<file path="src/rtl/cmd_bridge_pkg.sv">
// Command bytes, status codes and FSM states for the byte-stream to TileLink bridge.
package cmd_bridge_pkg;

  localparam logic [7:0] CMD_RD = 8'h01;
  localparam logic [7:0] CMD_WR = 8'h02;

  localparam logic [7:0] ST_OK       = 8'h00;
  localparam logic [7:0] ST_DENIED   = 8'h01;
  localparam logic [7:0] ST_MISALIGN = 8'h02;
  localparam logic [7:0] ST_BADCMD   = 8'hFF;

  typedef enum logic [2:0] {
    S_IDLE,
    S_ADDR,
    S_DATA,
    S_REQ,
    S_RESP,
    S_STATUS,
    S_RDATA
  } state_t;

endpackage

</file>
<file path="src/rtl/tl_pkg.sv">
// TileLink-UL opcode encodings shared by the bus masters and slaves (rom, bridge).
package tl_pkg;

  localparam logic [2:0] GET      = 3'd4;
  localparam logic [2:0] PUT_FULL = 3'd0;
  localparam logic [2:0] ACK      = 3'd0;
  localparam logic [2:0] ACK_DATA = 3'd1;

  localparam int SRC_W = 4;

endpackage

</file>
<file path="src/rtl/cmd_tl_bridge.sv">
// Pops opcode/address/data bytes, issues one 64-bit TileLink-UL Get or PutFullData,
// and pushes a status byte (plus 8 read bytes on a good read) into the response FIFO.
module cmd_tl_bridge
  import tl_pkg::*;
  import cmd_bridge_pkg::*;
#(
  parameter int ADDR_W = 64,
  parameter int DATA_W = 64
) (
  input  logic                clk,
  input  logic                rst_n,
  input  logic                cmd_empty,
  input  logic [7:0]          cmd_dout,
  output logic                cmd_rd_en,
  input  logic                res_full,
  output logic                res_wr_en,
  output logic [7:0]          res_din,
  output logic                a_valid,
  input  logic                a_ready,
  output logic [2:0]          a_opcode,
  output logic [2:0]          a_size,
  output logic [SRC_W-1:0]    a_source,
  output logic [ADDR_W-1:0]   a_address,
  output logic [DATA_W/8-1:0] a_mask,
  output logic [DATA_W-1:0]   a_data,
  output logic                d_ready,
  input  logic                d_valid,
  input  logic [2:0]          d_opcode,
  input  logic                d_denied,
  input  logic                d_corrupt,
  input  logic [DATA_W-1:0]   d_data
);

  state_t state_reg, state_next;
  logic [2:0] cnt_reg, cnt_next;

  logic              is_wr;
  logic [ADDR_W-1:0] addr_sr;
  logic [DATA_W-1:0] data_sr;
  logic [DATA_W-1:0] rdata;
  logic [7:0]        status;

  logic       cmd_latch, addr_shift, data_shift, launch, status_load, push;
  logic [7:0] status_val, push_byte;

  // Address and write data are presented straight from the assembly registers;
  // they cannot change while a_valid is high because no bytes are popped then.
  assign a_address = addr_sr;
  assign a_data    = data_sr;
  assign a_source  = '0;

  always_comb begin
    state_next  = state_reg;
    cnt_next    = cnt_reg;
    cmd_rd_en   = 1'b0;
    d_ready     = 1'b0;
    cmd_latch   = 1'b0;
    addr_shift  = 1'b0;
    data_shift  = 1'b0;
    launch      = 1'b0;
    status_load = 1'b0;
    status_val  = ST_OK;
    push        = 1'b0;
    push_byte   = status;
    case (state_reg)
      S_IDLE: begin
        cmd_rd_en = !cmd_empty;
        if (!cmd_empty) begin
          if (cmd_dout == CMD_RD || cmd_dout == CMD_WR) begin
            cmd_latch  = 1'b1;
            cnt_next   = 3'd0;
            state_next = S_ADDR;
          end else begin
            status_load = 1'b1;
            status_val  = ST_BADCMD;
            state_next  = S_STATUS;
          end
        end
      end
      S_ADDR, S_DATA: begin
        cmd_rd_en = !cmd_empty;
        if (!cmd_empty) begin
          addr_shift = (state_reg == S_ADDR);
          data_shift = (state_reg == S_DATA);
          cnt_next   = cnt_reg + 3'd1;
          if (cnt_reg == 3'd7) begin
            // A write still drains its data bytes before a misalignment is reported.
            if (state_reg == S_ADDR && is_wr) begin
              state_next = S_DATA;
            end else if (addr_sr[2:0] != 3'd0) begin
              status_load = 1'b1;
              status_val  = ST_MISALIGN;
              state_next  = S_STATUS;
            end else begin
              launch     = 1'b1;
              state_next = S_REQ;
            end
          end
        end
      end
      S_REQ: begin
        if (a_valid && a_ready) state_next = S_RESP;
      end
      S_RESP: begin
        d_ready = 1'b1;
        if (d_valid) begin
          status_load = 1'b1;
          status_val  = (d_denied || d_corrupt) ? ST_DENIED : ST_OK;
          state_next  = S_STATUS;
        end
      end
      S_STATUS: begin
        if (!res_full) begin
          push       = 1'b1;
          push_byte  = status;
          cnt_next   = 3'd0;
          state_next = (!is_wr && status == ST_OK) ? S_RDATA : S_IDLE;
        end
      end
      S_RDATA: begin
        if (!res_full) begin
          push      = 1'b1;
          push_byte = rdata[{cnt_reg, 3'b000} +: 8];
          cnt_next  = cnt_reg + 3'd1;
          if (cnt_reg == 3'd7) state_next = S_IDLE;
        end
      end
      default: state_next = S_IDLE;
    endcase
  end

  always_ff @(posedge clk or negedge rst_n) begin
    if (!rst_n) begin
      state_reg <= S_IDLE;
      cnt_reg   <= 3'd0;
    end else begin
      state_reg <= state_next;
      cnt_reg   <= cnt_next;
    end
  end

  always_ff @(posedge clk or negedge rst_n) begin
    if (!rst_n) begin
      is_wr     <= 1'b0;
      addr_sr   <= '0;
      data_sr   <= '0;
      rdata     <= '0;
      status    <= 8'h00;
      res_wr_en <= 1'b0;
      res_din   <= 8'h00;
      a_valid   <= 1'b0;
      a_opcode  <= 3'd0;
      a_size    <= 3'd0;
      a_mask    <= '0;
    end else begin
      res_wr_en <= push;
      if (push)        res_din <= push_byte;
      if (cmd_latch)   is_wr <= (cmd_dout == CMD_WR);
      if (addr_shift)  addr_sr[{cnt_reg, 3'b000} +: 8] <= cmd_dout;
      if (data_shift)  data_sr[{cnt_reg, 3'b000} +: 8] <= cmd_dout;
      if (status_load) status <= status_val;
      if (state_reg == S_RESP && d_valid && d_opcode == ACK_DATA) rdata <= d_data;
      if (launch) begin
        a_valid  <= 1'b1;
        a_opcode <= is_wr ? PUT_FULL : GET;
        a_size   <= 3'd3;
        a_mask   <= '1;
      end else if (a_valid && a_ready) begin
        a_valid <= 1'b0;
      end
    end
  end

endmodule
</file>
<file path="config.mk">
export PLATFORM = asap7
export DESIGN_NAME = cmd_tl_bridge
export DESIGN_NICKNAME = d
export VERILOG_FILES = /design/src/rtl/cmd_bridge_pkg.sv /design/src/rtl/tl_pkg.sv /design/src/rtl/cmd_tl_bridge.sv
export SDC_FILE = /design/constraint.sdc
export NUM_CORES = 1
export LEC_CHECK = 0
export ABC_AREA = 1
export BUFFER_PORTS_ARGS = -buffer_cell BUFx4_ASAP7_75t_R
export CAP_MARGIN = 20
export CELL_PAD_IN_SITES_DETAIL_PLACEMENT = 1
export CELL_PAD_IN_SITES_GLOBAL_PLACEMENT = 1
export CORE_MARGIN = 1.5
export CORE_UTILIZATION = 48
export CORNER = TC
export DETAILED_ROUTE_END_ITERATION = 8
export PLACE_DENSITY = 0.84
export SYNTH_ARGS = -nofsm -noshare
export SYNTH_HDL_FRONTEND = slang
export SYNTH_SLANG_ARGS = --single-unit
</file>
<file path="constraint.sdc">
# times in ps, capacitances in fF
create_clock -name clk -period 510 [get_ports clk]
set_clock_uncertainty 15 [all_clocks]
set_input_delay 102 -clock clk [delete_from_list [all_inputs] [get_ports clk]]
set_output_delay 102 -clock clk [all_outputs]
set_load 2 [all_outputs]
</file>
==> flow_metrics.env, run 1 <==
export IMPL_setup_tns_ps=0
export IMPL_cts_sink_count=214
export IMPL_timing_worst_slew_pin_value_ps=237
export IMPL_first_global_vias=10300
export IMPL_ir_drop_mv=2.29
export IMPL_grt_first_pass_wirelength_um=5820
export IMPL_cts_hold_buffers=0
export IMPL_power_density_mw_per_mm2=11200
export IMPL_route_vias_total=10900
export IMPL_final_design_area_no_fill_sq_um=193
export IMPL_hold_slack_ps=8.75
export IMPL_first_iter_violations=281
export IMPL_ctsRootBufferMaster="BUFx4_ASAP7_75t_R"
export IMPL_timing_max_slew_rel_slack=0.260
export IMPL_fin_crit_sh=0.848
export IMPL_final_hold_viol_count=0
export IMPL_setup_violations_final=0
export IMPL_worstSkewPairLatency_ps=99
export IMPL_core_rowCount=66
export IMPL_fp_dieH_um=21.0
export IMPL_worstReg2RegEnd="rdata[16]"
export IMPL_category_of_the_critical_setup_timing_path="reg -> out"
export IMPL_r2r_slack_ps=109
export IMPL_nFillCells=2338
export IMPL_groute_usage_overall=0.103
export IMPL_remaining_drc_errors=0
export IMPL_synth_seq_cells=214
export IMPL_cts_setup_buffers=0
export IMPL_drt_vias_per_instance=6.59
export IMPL_wirelength_um=3790
export IMPL_yosys_area_top_type_share=0.521
export IMPL_finalMaxSlewViolations=0
export IMPL_mostFrequentLayoutCells="BUFx4_ASAP7_75t_R, DFFASRHQNx1_ASAP7_75t_R, TIEHIx1_ASAP7_75t_R, INVx1_ASAP7_75t_R, NOR2x1_ASAP7_75t_R"
export IMPL_avgSynthCellArea_sq_um=0.141
export IMPL_dieArea_sq_um=441
export IMPL_yosysWarnings=1
export IMPL_outcome="completed"
export IMPL_synth_distinct_cells=34
export IMPL_netlist_top_cell_by_area="DFFASRHQNx1_ASAP7_75t_R"
export IMPL_ys_seq_area_frac=0.521
export IMPL_finish_utilization=0.603
export IMPL_post_synth_main_area_contributors="DFFASRHQNx1_ASAP7_75t_R, NOR2x1_ASAP7_75t_R, AO21x1_ASAP7_75t_R"
export IMPL_post_cts_resized=0
export IMPL_ios=241
export IMPL_regToRegStartpoint="state_reg[1]"
export IMPL_synthCells=1100
export IMPL_layout_commonest_cell="BUFx4_ASAP7_75t_R"
export IMPL_finalCriticalPeriod_ps=433
export IMPL_dpl_ws_ps=114
export IMPL_cap_viol_max_count=0
export IMPL_port_buffer_count=233
export IMPL_clock_transition_at_the_registers_of_the_reported_paths_ps=16
export IMPL_leakagePower_nw=157
export IMPL_detailedRoute_firstPassIterationCount=4
export IMPL_layout_drive_gt1_share=0.262
export IMPL_start_kind="flop"
export IMPL_critical_path_startpoint="state_reg[2]"
export IMPL_cp_arrival_ps=316
export IMPL_diode_count=0
export IMPL_unrepaired_setup_endpoints_after_global_routing="false"
export IMPL_grt_max_degree=99
export IMPL_die_width_um=21.0
export IMPL_timing_hold_worst_class="in -> async"
export IMPL_post_dp_cell_area_sq_um=186
export IMPL_avgRoutedWirePerCell_um=2.30
export IMPL_detail_route_antenna_nets=0
export IMPL_finalWorstSetupSlack_ps=77.4
export IMPL_reg2regPathDepth=6
export IMPL_syn_cell_area_sq_um=156
export IMPL_initial_core_util=0.485
export IMPL_area_growth_synth_to_final_pct=24.2
export IMPL_core_area_sq_um=320
export IMPL_hpwl_um=2790
export IMPL_max_freq_ghz=2.31
export IMPL_clock_tree_from_tritoncts="built"
export IMPL_design_final_nets=1583
export IMPL_cts_buffers=26
export IMPL_critPathRequiredTime_ps=393
export IMPL_worstPathMaxFanout=7
export IMPL_grt_remaining_overflow=0
export IMPL_longest_clk_path_bufs=3
export IMPL_cts_htree_levels=1
export IMPL_critPathCaptureType="primary output"
export IMPL_gp_congestion=0.548
-- stage by stage --
stage | total power, mW | std cells
2_1_floorplan | 1.49 | 1319
3_3_place_gp | 1.73 | 1602
3_5_place_dp | 1.75 | 1602
4_1_cts | 2.18 | 1649
5_1_grt | 2.24 | 1651
6_report | 2.16 | 1651
-- worst max path at each step --
stage                    to  slack, ps  cells after the start
2_1_floorplan  state_reg[0]        207                      9
3_3_place_gp     res_din[4]        116                      8
3_5_place_dp     res_din[4]        114                      8
4_1_cts           cmd_rd_en         75                      4
5_1_grt           cmd_rd_en         63                      4
6_report          cmd_rd_en         77                      4
-- area by class of cell --
| type | instances | area [sq um] | share of cell area |
|---|---|---|---|
| tie | 221 | 9.67 | 0.0500 |
| clock buffer | 46 | 6.97 | 0.0361 |
| tap | 132 | 3.85 | 0.0199 |
| sequential | 214 | 81.1 | 0.420 |
| timing repair buffer | 243 | 25.0 | 0.129 |
| clock inverter | 1 | 0.321 | 0.00166 |
| inverter | 206 | 9.16 | 0.0474 |
| multi-input combinational | 588 | 57.2 | 0.296 |
-- synthesized netlist by cell type --
library cell	n
INVx4_ASAP7_75t_R	1
NAND3x1_ASAP7_75t_R	14
OA22x2_ASAP7_75t_R	1
BUFx3_ASAP7_75t_R	37
NOR3x1_ASAP7_75t_R	1
AO21x2_ASAP7_75t_R	4
NOR2x2_ASAP7_75t_R	5
OAI21x1_ASAP7_75t_R	25
AO21x1_ASAP7_75t_R	122
NOR2x1_ASAP7_75t_R	141
OA21x2_ASAP7_75t_R	81
INVx1_ASAP7_75t_R	199
AOI21x1_ASAP7_75t_R	13
AND3x1_ASAP7_75t_R	27
MAJx2_ASAP7_75t_R	1
AND2x4_ASAP7_75t_R	2
BUFx12f_ASAP7_75t_R	2
BUFx2_ASAP7_75t_R	42
BUFx6f_ASAP7_75t_R	4
OR2x2_ASAP7_75t_R	2
TIEHIx1_ASAP7_75t_R	1
AND2x2_ASAP7_75t_R	3
XOR2x2_ASAP7_75t_R	1
TIELOx1_ASAP7_75t_R	1
INVx3_ASAP7_75t_R	1
INVx2_ASAP7_75t_R	5
NAND2x2_ASAP7_75t_R	1
AOI22x1_ASAP7_75t_R	21
DFFASRHQNx1_ASAP7_75t_R	214
NAND2x1_ASAP7_75t_R	101
AOI221x1_ASAP7_75t_R	1
AOI211x1_ASAP7_75t_R	4
OR3x1_ASAP7_75t_R	17
BUFx4f_ASAP7_75t_R	5
-- kinds of logic (layout without fill, tap and decap cells) --
logic type / count (synthesis) / count (layout) / share of synthesized area
fa+ha+maj: 1 / 1 / 0.000843
compound gates: 272 / 272 / 0.179
simple gates: 314 / 314 / 0.187
other cells: 2 / 221 / 0.000562
buf+inv: 296 / 496 / 0.110
xor+xnor: 1 / 1 / 0.00103
flops: 214 / 214 / 0.521
-- critical path: stages, from the launching register on --
cell and delay, ps:
DFFASRHQNx1_ASAP7_75t_R 97, INVx2_ASAP7_75t_R 40, AO21x1_ASAP7_75t_R 36, NOR2x1_ASAP7_75t_R 14
BUFx4_ASAP7_75t_R 28
-- routing by layer --
| layer | track usage | vias to the layer above | wire, um |
|---|---|---|---|
| M7 | 0 | - | 0 |
| M5 | 0.0224 | 0 | 148 |
| M1 | - | 3958 | - |
| M6 | 0 | 0 | 0 |
| M4 | 0.0354 | 163 | 471 |
| M2 | 0.230 | 6020 | 1310 |
| M3 | 0.216 | 738 | 1870 |
-- report_power, final --
group | leakage (nW) | total, mW | internal [mW] | switching [mW]
sequential | 41.0 | 0.840 | 0.711 | 0.130
clock | 9.37 | 0.433 | 0.255 | 0.177
combinational | 106 | 0.891 | 0.434 | 0.456
(Power assumes the default switching activity.)
==> run 2, diff against run 1 <==
--- a/config.mk
+++ b/config.mk
@@ -5,16 +5,16 @@
 export SDC_FILE = /design/constraint.sdc
 export NUM_CORES = 1
 export LEC_CHECK = 0
-export ABC_AREA = 1
+export ABC_AREA = 0
 export BUFFER_PORTS_ARGS = -buffer_cell BUFx4_ASAP7_75t_R
 export CAP_MARGIN = 20
 export CELL_PAD_IN_SITES_DETAIL_PLACEMENT = 1
 export CELL_PAD_IN_SITES_GLOBAL_PLACEMENT = 1
 export CORE_MARGIN = 1.5
-export CORE_UTILIZATION = 48
+export CORE_UTILIZATION = 44
 export CORNER = TC
 export DETAILED_ROUTE_END_ITERATION = 8
-export PLACE_DENSITY = 0.84
+export PLACE_DENSITY = 0.78
 export SYNTH_ARGS = -nofsm -noshare
 export SYNTH_HDL_FRONTEND = slang
 export SYNTH_SLANG_ARGS = --single-unit
==> constraint.sdc (replaced) <==
# times in ps, capacitances in fF
create_clock -name clk -period 440 [get_ports clk]
set_clock_uncertainty 15 [all_clocks]
set_input_delay 88 -clock clk [delete_from_list [all_inputs] [get_ports clk]]
set_output_delay 88 -clock clk [all_outputs]
set_load 2 [all_outputs]
==> run 2 against run 1 <==
Critical endpoint is now d_ready. Synthesized cell count shrank 4.6%. Worst setup slack worse by 49 ps. Sequential share of layout area is 0.24 points higher. Die area grew 4.1%. Final cell count increased by 0.36%. Sequential power rose by 32%. Critical path type unchanged. Global-route usage decreased by 0.26 points. Core utilization shrank 2.6 points.
==> flow_metrics.env, run 2 <==
export IMPL_fp_dieH_um=21.4
export IMPL_grt_remaining_overflow=0
export IMPL_grt_max_degree=111
export IMPL_intPower_mw=1.86
export IMPL_power_density_mw_per_mm2=14600
export IMPL_worstPathMaxFanout=12
export IMPL_die_width_um=21.4
export IMPL_core_rowCount=67
export IMPL_mostFrequentLayoutCells="BUFx4_ASAP7_75t_R, DFFASRHQNx1_ASAP7_75t_R, TIEHIx1_ASAP7_75t_R, INVx1_ASAP7_75t_R, AO21x1_ASAP7_75t_R"
export IMPL_grtUsagem4=0.0315
export IMPL_cap_viol_max_count=0
export IMPL_worstHoldStart="a_ready"
export IMPL_detailedRoute_firstPassIterationCount=4
export IMPL_category_of_the_critical_setup_timing_path="reg -> out"
export IMPL_longest_clk_path_bufs=3
export IMPL_synth_common_cells="DFFASRHQNx1_ASAP7_75t_R, INVx1_ASAP7_75t_R, AO21x1_ASAP7_75t_R, NOR2x1_ASAP7_75t_R, NAND2x1_ASAP7_75t_R"
export IMPL_max_freq_ghz=2.43
export IMPL_dpl_ws_ps=72.2
export IMPL_syn_cell_area_sq_um=149
export IMPL_synth_distinct_cells=33
export IMPL_start_kind="flop"
export IMPL_outcome="completed"
export IMPL_layout_commonest_cell="BUFx4_ASAP7_75t_R"
export IMPL_cts_htree_levels=1
export IMPL_dieArea_sq_um=459
export IMPL_clock_tree_from_tritoncts="built"
export IMPL_hold_slack_ps=9.61
export IMPL_synthCells=1049
export IMPL_routed_wl_m4_um=409
export IMPL_synth_async_reset_ratio=1.00
export IMPL_port_buffer_count=233
export IMPL_cts_buffers=26
export IMPL_wirelength_um=3980
export IMPL_leakagePower_nw=143
export IMPL_finalWorstSetupSlack_ps=28.6
export IMPL_groute_usage_overall=0.101
export IMPL_detail_route_antenna_nets=0
export IMPL_drt_vias_per_instance=6.65
export IMPL_hpwl_um=2800
export IMPL_fin_cells=1657
export IMPL_ys_flop_type="DFFASRHQNx1_ASAP7_75t_R"
export IMPL_reg2regPathDepth=6
export IMPL_design_final_nets=1593
export IMPL_layout_drive_gt1_share=0.294
export IMPL_clock_power_share=0.173
export IMPL_post_synth_main_area_contributors="DFFASRHQNx1_ASAP7_75t_R, AO21x1_ASAP7_75t_R, NOR2x1_ASAP7_75t_R"
export IMPL_avgRoutedWirePerCell_um=2.40
export IMPL_clock_transition_at_the_registers_of_the_reported_paths_ps=15
export IMPL_critPathRequiredTime_ps=337
export IMPL_grt_first_pass_wirelength_um=5880
export IMPL_ys_seq_area_frac=0.543
export IMPL_timing_hold_worst_class="in -> reg"
export IMPL_finalMaxSlewViolations=0
export IMPL_use_m2=0.228
export IMPL_use_m3=0.209
export IMPL_synth_seq_cells=214
export IMPL_setup_violations_final=0
export IMPL_first_global_vias=10200
export IMPL_timing_max_slew_rel_slack=0.385
export IMPL_initial_core_util=0.449
export IMPL_area_growth_synth_to_final_pct=28.6
export IMPL_ctsRootBufferMaster="BUFx4_ASAP7_75t_R"
export IMPL_ios=241
export IMPL_wl_m3_um=1980
export IMPL_netlist_top_cell_by_area="DFFASRHQNx1_ASAP7_75t_R"
export IMPL_regToRegStartpoint="state_reg[0]"
export IMPL_seq_power_share=0.397
export IMPL_critPathCaptureType="primary output"
export IMPL_yosysWarnings=1
export IMPL_m2_routed_length_um=1450
export IMPL_critical_path_startpoint="state_reg[0]"
export IMPL_yosys_area_top_type_share=0.543
export IMPL_avgSynthCellArea_sq_um=0.142
export IMPL_netSwitchingFraction=0.337
export IMPL_timing_worst_slew_pin_value_ps=197
export IMPL_yosys_cell_count_top_type="DFFASRHQNx1_ASAP7_75t_R"
export IMPL_setup_tns_ps=0
export IMPL_remaining_drc_errors=0
export IMPL_final_hold_viol_count=0
export IMPL_gp_congestion=0.552
export IMPL_grt_busiest_layer="M2"
export IMPL_min_delay_path_depth=3
export IMPL_unrepaired_setup_endpoints_after_global_routing="false"
export IMPL_cts_sink_count=214
export IMPL_fin_crit_sh=0.935
export IMPL_finalCriticalPeriod_ps=411
export IMPL_combinational_share_of_power=0.430
export IMPL_diode_count=0
export IMPL_route_vias_total=11000
export IMPL_cp_arrival_ps=308
export IMPL_first_iter_violations=318
export IMPL_ir_drop_mv=2.88
export IMPL_worstSkewPairLatency_ps=98
export IMPL_core_area_sq_um=333
export IMPL_netSwitchingPower_mw=0.948
export IMPL_post_place_cells=1564
-- run 2: cell count changes in the layout (fill, tap and decap cells not counted), moves of 21 or more --
cell | before | now
BUFx2_ASAP7_75t_R | 11 | 53
AND3x1_ASAP7_75t_R | 27 | 6
OA21x2_ASAP7_75t_R | 81 | 49
INVx1_ASAP7_75t_R | 199 | 171
NAND2x1_ASAP7_75t_R | 101 | 72
AO21x1_ASAP7_75t_R | 122 | 164
OAI21x1_ASAP7_75t_R | 25 | 3
AOI22x1_ASAP7_75t_R | 21 | 0
AND2x2_ASAP7_75t_R | 3 | 33
-- run 2: logic make-up after synthesis --
logic type | Yosys count | synth area share
xor+xnor | 1 | 0.00107
compound gates | 265 | 0.174
flops | 214 | 0.543
other cells | 2 | 0.000585
buf+inv | 254 | 0.0931
simple gates | 313 | 0.188
-- run 2: worst max-delay path, cell delays in order (launching register included) --
cell and delay (ps):
DFFASRHQNx1_ASAP7_75t_R 100, AND2x2_ASAP7_75t_R 52, AND2x2_ASAP7_75t_R 27, BUFx4_ASAP7_75t_R 29
-- run 2: timing repair --
item,CTS,global route
resized for setup,0,0
hold endpoints to repair,107,8
setup buffers,0,3
hold buffers,41,8
setup endpoints to repair,0,2
-- run 2: stage by stage --
step | power [mW] | cell area [sq um] | util
3_3_place_gp | 2.31 | 182 | 0.545
2_1_floorplan | 1.92 | 159 | -
6_report | 2.81 | 192 | 0.577
5_1_grt | 2.91 | 192 | 0.577
4_1_cts | 2.81 | 191 | 0.574
3_5_place_dp | 2.32 | 182 | 0.545
-- run 2: power by group through the flow --
stage / clock network [mW] / logic [mW] / registers, mW
4_1_cts: 0.491 / 1.20 / 1.12
2_1_floorplan: 0 / 0.835 / 1.09
3_5_place_dp: 0 / 1.19 / 1.13
5_1_grt: 0.509 / 1.27 / 1.13
6_report: 0.486 / 1.21 / 1.11
3_3_place_gp: 0 / 1.18 / 1.13
-- run 2: layout make-up --
| type | instances | area (sq um) |
|---|---|---|
| Clock buffer | 41 | 6.63 |
| Fill cell | 2446 | 141 |
| Inverter | 172 | 7.54 |
| Sequential cell | 214 | 81.1 |
| Tie cell | 221 | 9.67 |
| Multi-Input combinational cell | 579 | 54.3 |
| Timing Repair Buffer | 296 | 29.0 |
| Tap cell | 134 | 3.91 |
-- run 2: path summary, 6_finish.rpt --
kind	endpoint	slack (ps)
worst max-delay path	d_ready	29
worst min-delay path	a_valid	10
worst max register to register	rdata[30]	55
worst min register to register	a_size[0]	46
max in group asynchronous	a_address[28]	249
min in group asynchronous	rdata[27]	18
-- run 2: metal layers --
metal / share of wire / up-vias
M7: 0 / -
M6: 0 / 0
M5: 0.037 / 0
M4: 0.10 / 161
M3: 0.50 / 672
M2: 0.36 / 6171
M1: - / 4010
==> run 3, diff against run 2 <==
--- a/config.mk
+++ b/config.mk
@@ -5,16 +5,16 @@
 export SDC_FILE = /design/constraint.sdc
 export NUM_CORES = 1
 export LEC_CHECK = 0
-export ABC_AREA = 0
+export ABC_AREA = 1
 export BUFFER_PORTS_ARGS = -buffer_cell BUFx4_ASAP7_75t_R
 export CAP_MARGIN = 20
 export CELL_PAD_IN_SITES_DETAIL_PLACEMENT = 1
 export CELL_PAD_IN_SITES_GLOBAL_PLACEMENT = 1
 export CORE_MARGIN = 1.5
-export CORE_UTILIZATION = 44
+export CORE_UTILIZATION = 45
 export CORNER = TC
 export DETAILED_ROUTE_END_ITERATION = 8
-export PLACE_DENSITY = 0.78
+export PLACE_DENSITY = 0.8
 export SYNTH_ARGS = -nofsm -noshare
 export SYNTH_HDL_FRONTEND = slang
 export SYNTH_SLANG_ARGS = --single-unit
==> run 3 against run 2 <==
Die area up 1.5%. Final cell count is 3.9% higher. Via count increased by 1.0%. Critical path type unchanged. Highest routed layer unchanged.
==> flow_metrics.env, run 3 (synthesized netlist as in run 1, its figures left out) <==
export IMPL_critical_path_startpoint="state_reg[2]"
export IMPL_longest_clk_path_bufs=3
export IMPL_core_area_sq_um=341
export IMPL_final_hold_viol_count=0
export IMPL_worstHoldStart="d_data[12]"
export IMPL_remaining_drc_errors=0
export IMPL_start_kind="flop"
export IMPL_crit_chain="INVx2 > AO21x1 > NOR2x1 > BUFx4"
export IMPL_leakagePower_nw=162
export IMPL_design_final_nets=1649
export IMPL_layout_drive_gt1_share=0.293
export IMPL_worstSkewPairLatency_ps=98
export IMPL_grt_max_degree=88
export IMPL_timing_worst_slew_pin_value_ps=201
export IMPL_design_power_total_mw=2.54
export IMPL_first_global_vias=10300
export IMPL_detailedRoute_firstPassIterationCount=4
export IMPL_cap_viol_max_count=0
export IMPL_cts_buffers=26
export IMPL_wirelength_um=4010
export IMPL_critPathRequiredTime_ps=337
export IMPL_max_freq_ghz=2.40
export IMPL_ir_drop_mv=3.08
export IMPL_diode_count=0
export IMPL_initial_core_util=0.456
export IMPL_hold_slack_ps=6.38
export IMPL_area_growth_synth_to_final_pct=27.5
export IMPL_timing_max_slew_rel_slack=0.373
export IMPL_dieArea_sq_um=466
export IMPL_gp_congestion=0.577
export IMPL_grt_remaining_overflow=0
export IMPL_nFillCells=2542
export IMPL_clock_tree_from_tritoncts="built"
export IMPL_post_cts_resized=0
export IMPL_detail_route_antenna_nets=0
export IMPL_clock_transition_at_the_registers_of_the_reported_paths_ps=17
export IMPL_timing_hold_worst_class="in -> reg"
export IMPL_core_rowCount=68
export IMPL_critPathCaptureType="primary output"
export IMPL_power_density_mw_per_mm2=12800
export IMPL_fp_dieH_um=21.6
export IMPL_layout_commonest_cell="BUFx4_ASAP7_75t_R"
export IMPL_cts_htree_levels=1
export IMPL_first_iter_violations=218
export IMPL_drt_vias_per_instance=6.46
export IMPL_critPathBufInv=2
export IMPL_die_width_um=21.6
export IMPL_unrepaired_setup_endpoints_after_global_routing="false"
export IMPL_path_delay_family="flip-flops"
export IMPL_port_buffer_count=233
export IMPL_fin_crit_sh=0.946
export IMPL_cell_type_of_the_slowest_stage_on_the_worst_timing_path="DFFASRHQNx1_ASAP7_75t_R"
export IMPL_route_vias_total=11100
export IMPL_outcome="completed"
export IMPL_worstPathMaxFanout=7
export IMPL_ctsRootBufferMaster="BUFx4_ASAP7_75t_R"
export IMPL_ios=241
export IMPL_finalCriticalPeriod_ps=416
export IMPL_mostFrequentLayoutCells="BUFx4_ASAP7_75t_R, DFFASRHQNx1_ASAP7_75t_R, TIEHIx1_ASAP7_75t_R, INVx1_ASAP7_75t_R, NOR2x1_ASAP7_75t_R"
export IMPL_avgRoutedWirePerCell_um=2.33
export IMPL_worst_path_largest_cell_delay_ps=98
export IMPL_groute_usage_overall=0.100
export IMPL_cts_sink_count=214
export IMPL_cp_arrival_ps=313
export IMPL_finalMaxSlewViolations=0
export IMPL_final_design_area_no_fill_sq_um=198
export IMPL_setup_violations_final=0
export IMPL_regToRegStartpoint="state_reg[1]"
export IMPL_category_of_the_critical_setup_timing_path="reg -> out"
export IMPL_post_dp_cell_area_sq_um=187
export IMPL_hpwl_um=2910
export IMPL_grt_first_pass_wirelength_um=5940
export IMPL_setup_tns_ps=0
==> run 3: cell count changes in the layout (fill, tap and decap cells not counted), moves of 10 or more <==
cell                 change
OAI21x1_ASAP7_75t_R     +22
NAND2x1_ASAP7_75t_R     +29
OA21x2_ASAP7_75t_R      +32
AO21x1_ASAP7_75t_R      -42
NAND3x1_ASAP7_75t_R     +13
OA211x2_ASAP7_75t_R     -19
NOR2x1_ASAP7_75t_R      -10
AND2x2_ASAP7_75t_R      -30
AND3x1_ASAP7_75t_R      +21
OR4x1_ASAP7_75t_R       -17
AOI22x1_ASAP7_75t_R     +21
BUFx2_ASAP7_75t_R       +12
INVx1_ASAP7_75t_R       +28
==> run 3: where the power goes <==
group          switching (mW)  leakage [nW]  internal [mW]
sequential              0.160          41.0          0.824
clock                   0.207          9.78          0.310
combinational           0.526           112          0.514
==> run 3: per-stage QoR <==
step / setup slack [ps] / std cells / util
floorplan: 137 / 1319 / -
global placement: 81.9 / 1617 / 0.548
detailed placement: 75.9 / 1617 / 0.548
CTS: 20.5 / 1667 / 0.570
global route: 11.4 / 1722 / 0.582
finish: 23.6 / 1722 / 0.582
==> run 3: cell type report <==
type | instances | area [sq um] | share of cell area
flip-flops and latches | 214 | 81.1 | 0.409
multi-input cells | 588 | 57.2 | 0.288
repair buffers | 309 | 29.9 | 0.151
tie cells | 221 | 9.67 | 0.0487
inverters | 206 | 9.16 | 0.0462
clock buffers | 47 | 7.28 | 0.0367
well taps | 136 | 3.97 | 0.0200
clock inverters | 1 | 0.0729 | 0.000368
==> run 3: what timing repair did <==
action                                  CTS  global route
endpoints found under the setup margin    0             0
setup buffers                             0             0
hold buffers                              2            55
hold endpoints to repair                 63            56
==> run 3: worst reg2reg max path: stages (launching register included) <==
cell and delay, ps:
DFFASRHQNx1_ASAP7_75t_R 84, NAND2x1_ASAP7_75t_R 41, NOR2x2_ASAP7_75t_R 23, AND2x4_ASAP7_75t_R 30
NAND3x1_ASAP7_75t_R 56, BUFx10_ASAP7_75t_R 62, OA21x2_ASAP7_75t_R 47
==> run 3: layer usage <==
metal	wire length (um)	vias to the layer above	GRT usage	share of wire
M6	0	0	0	0
M1	-	4091	-	-
M2	1450	6238	0.226	0.36
M4	370	154	0.0295	0.092
M3	2050	641	0.212	0.51
M5	139	0	0.0197	0.035
M7	0	-	0	0
==> run 3: path summary, 6_finish.rpt <==
check	to	slack, ps	cells after the start
hold reg to reg	a_size[0]	41	1
hold / removal	rdata[12]	6	2
setup reg to reg	rdata[8]	59	6
setup / recovery	cmd_rd_en	24	4
max in group asynchronous	a_data[55]	255	4
min in group asynchronous	a_address[32]	14	3
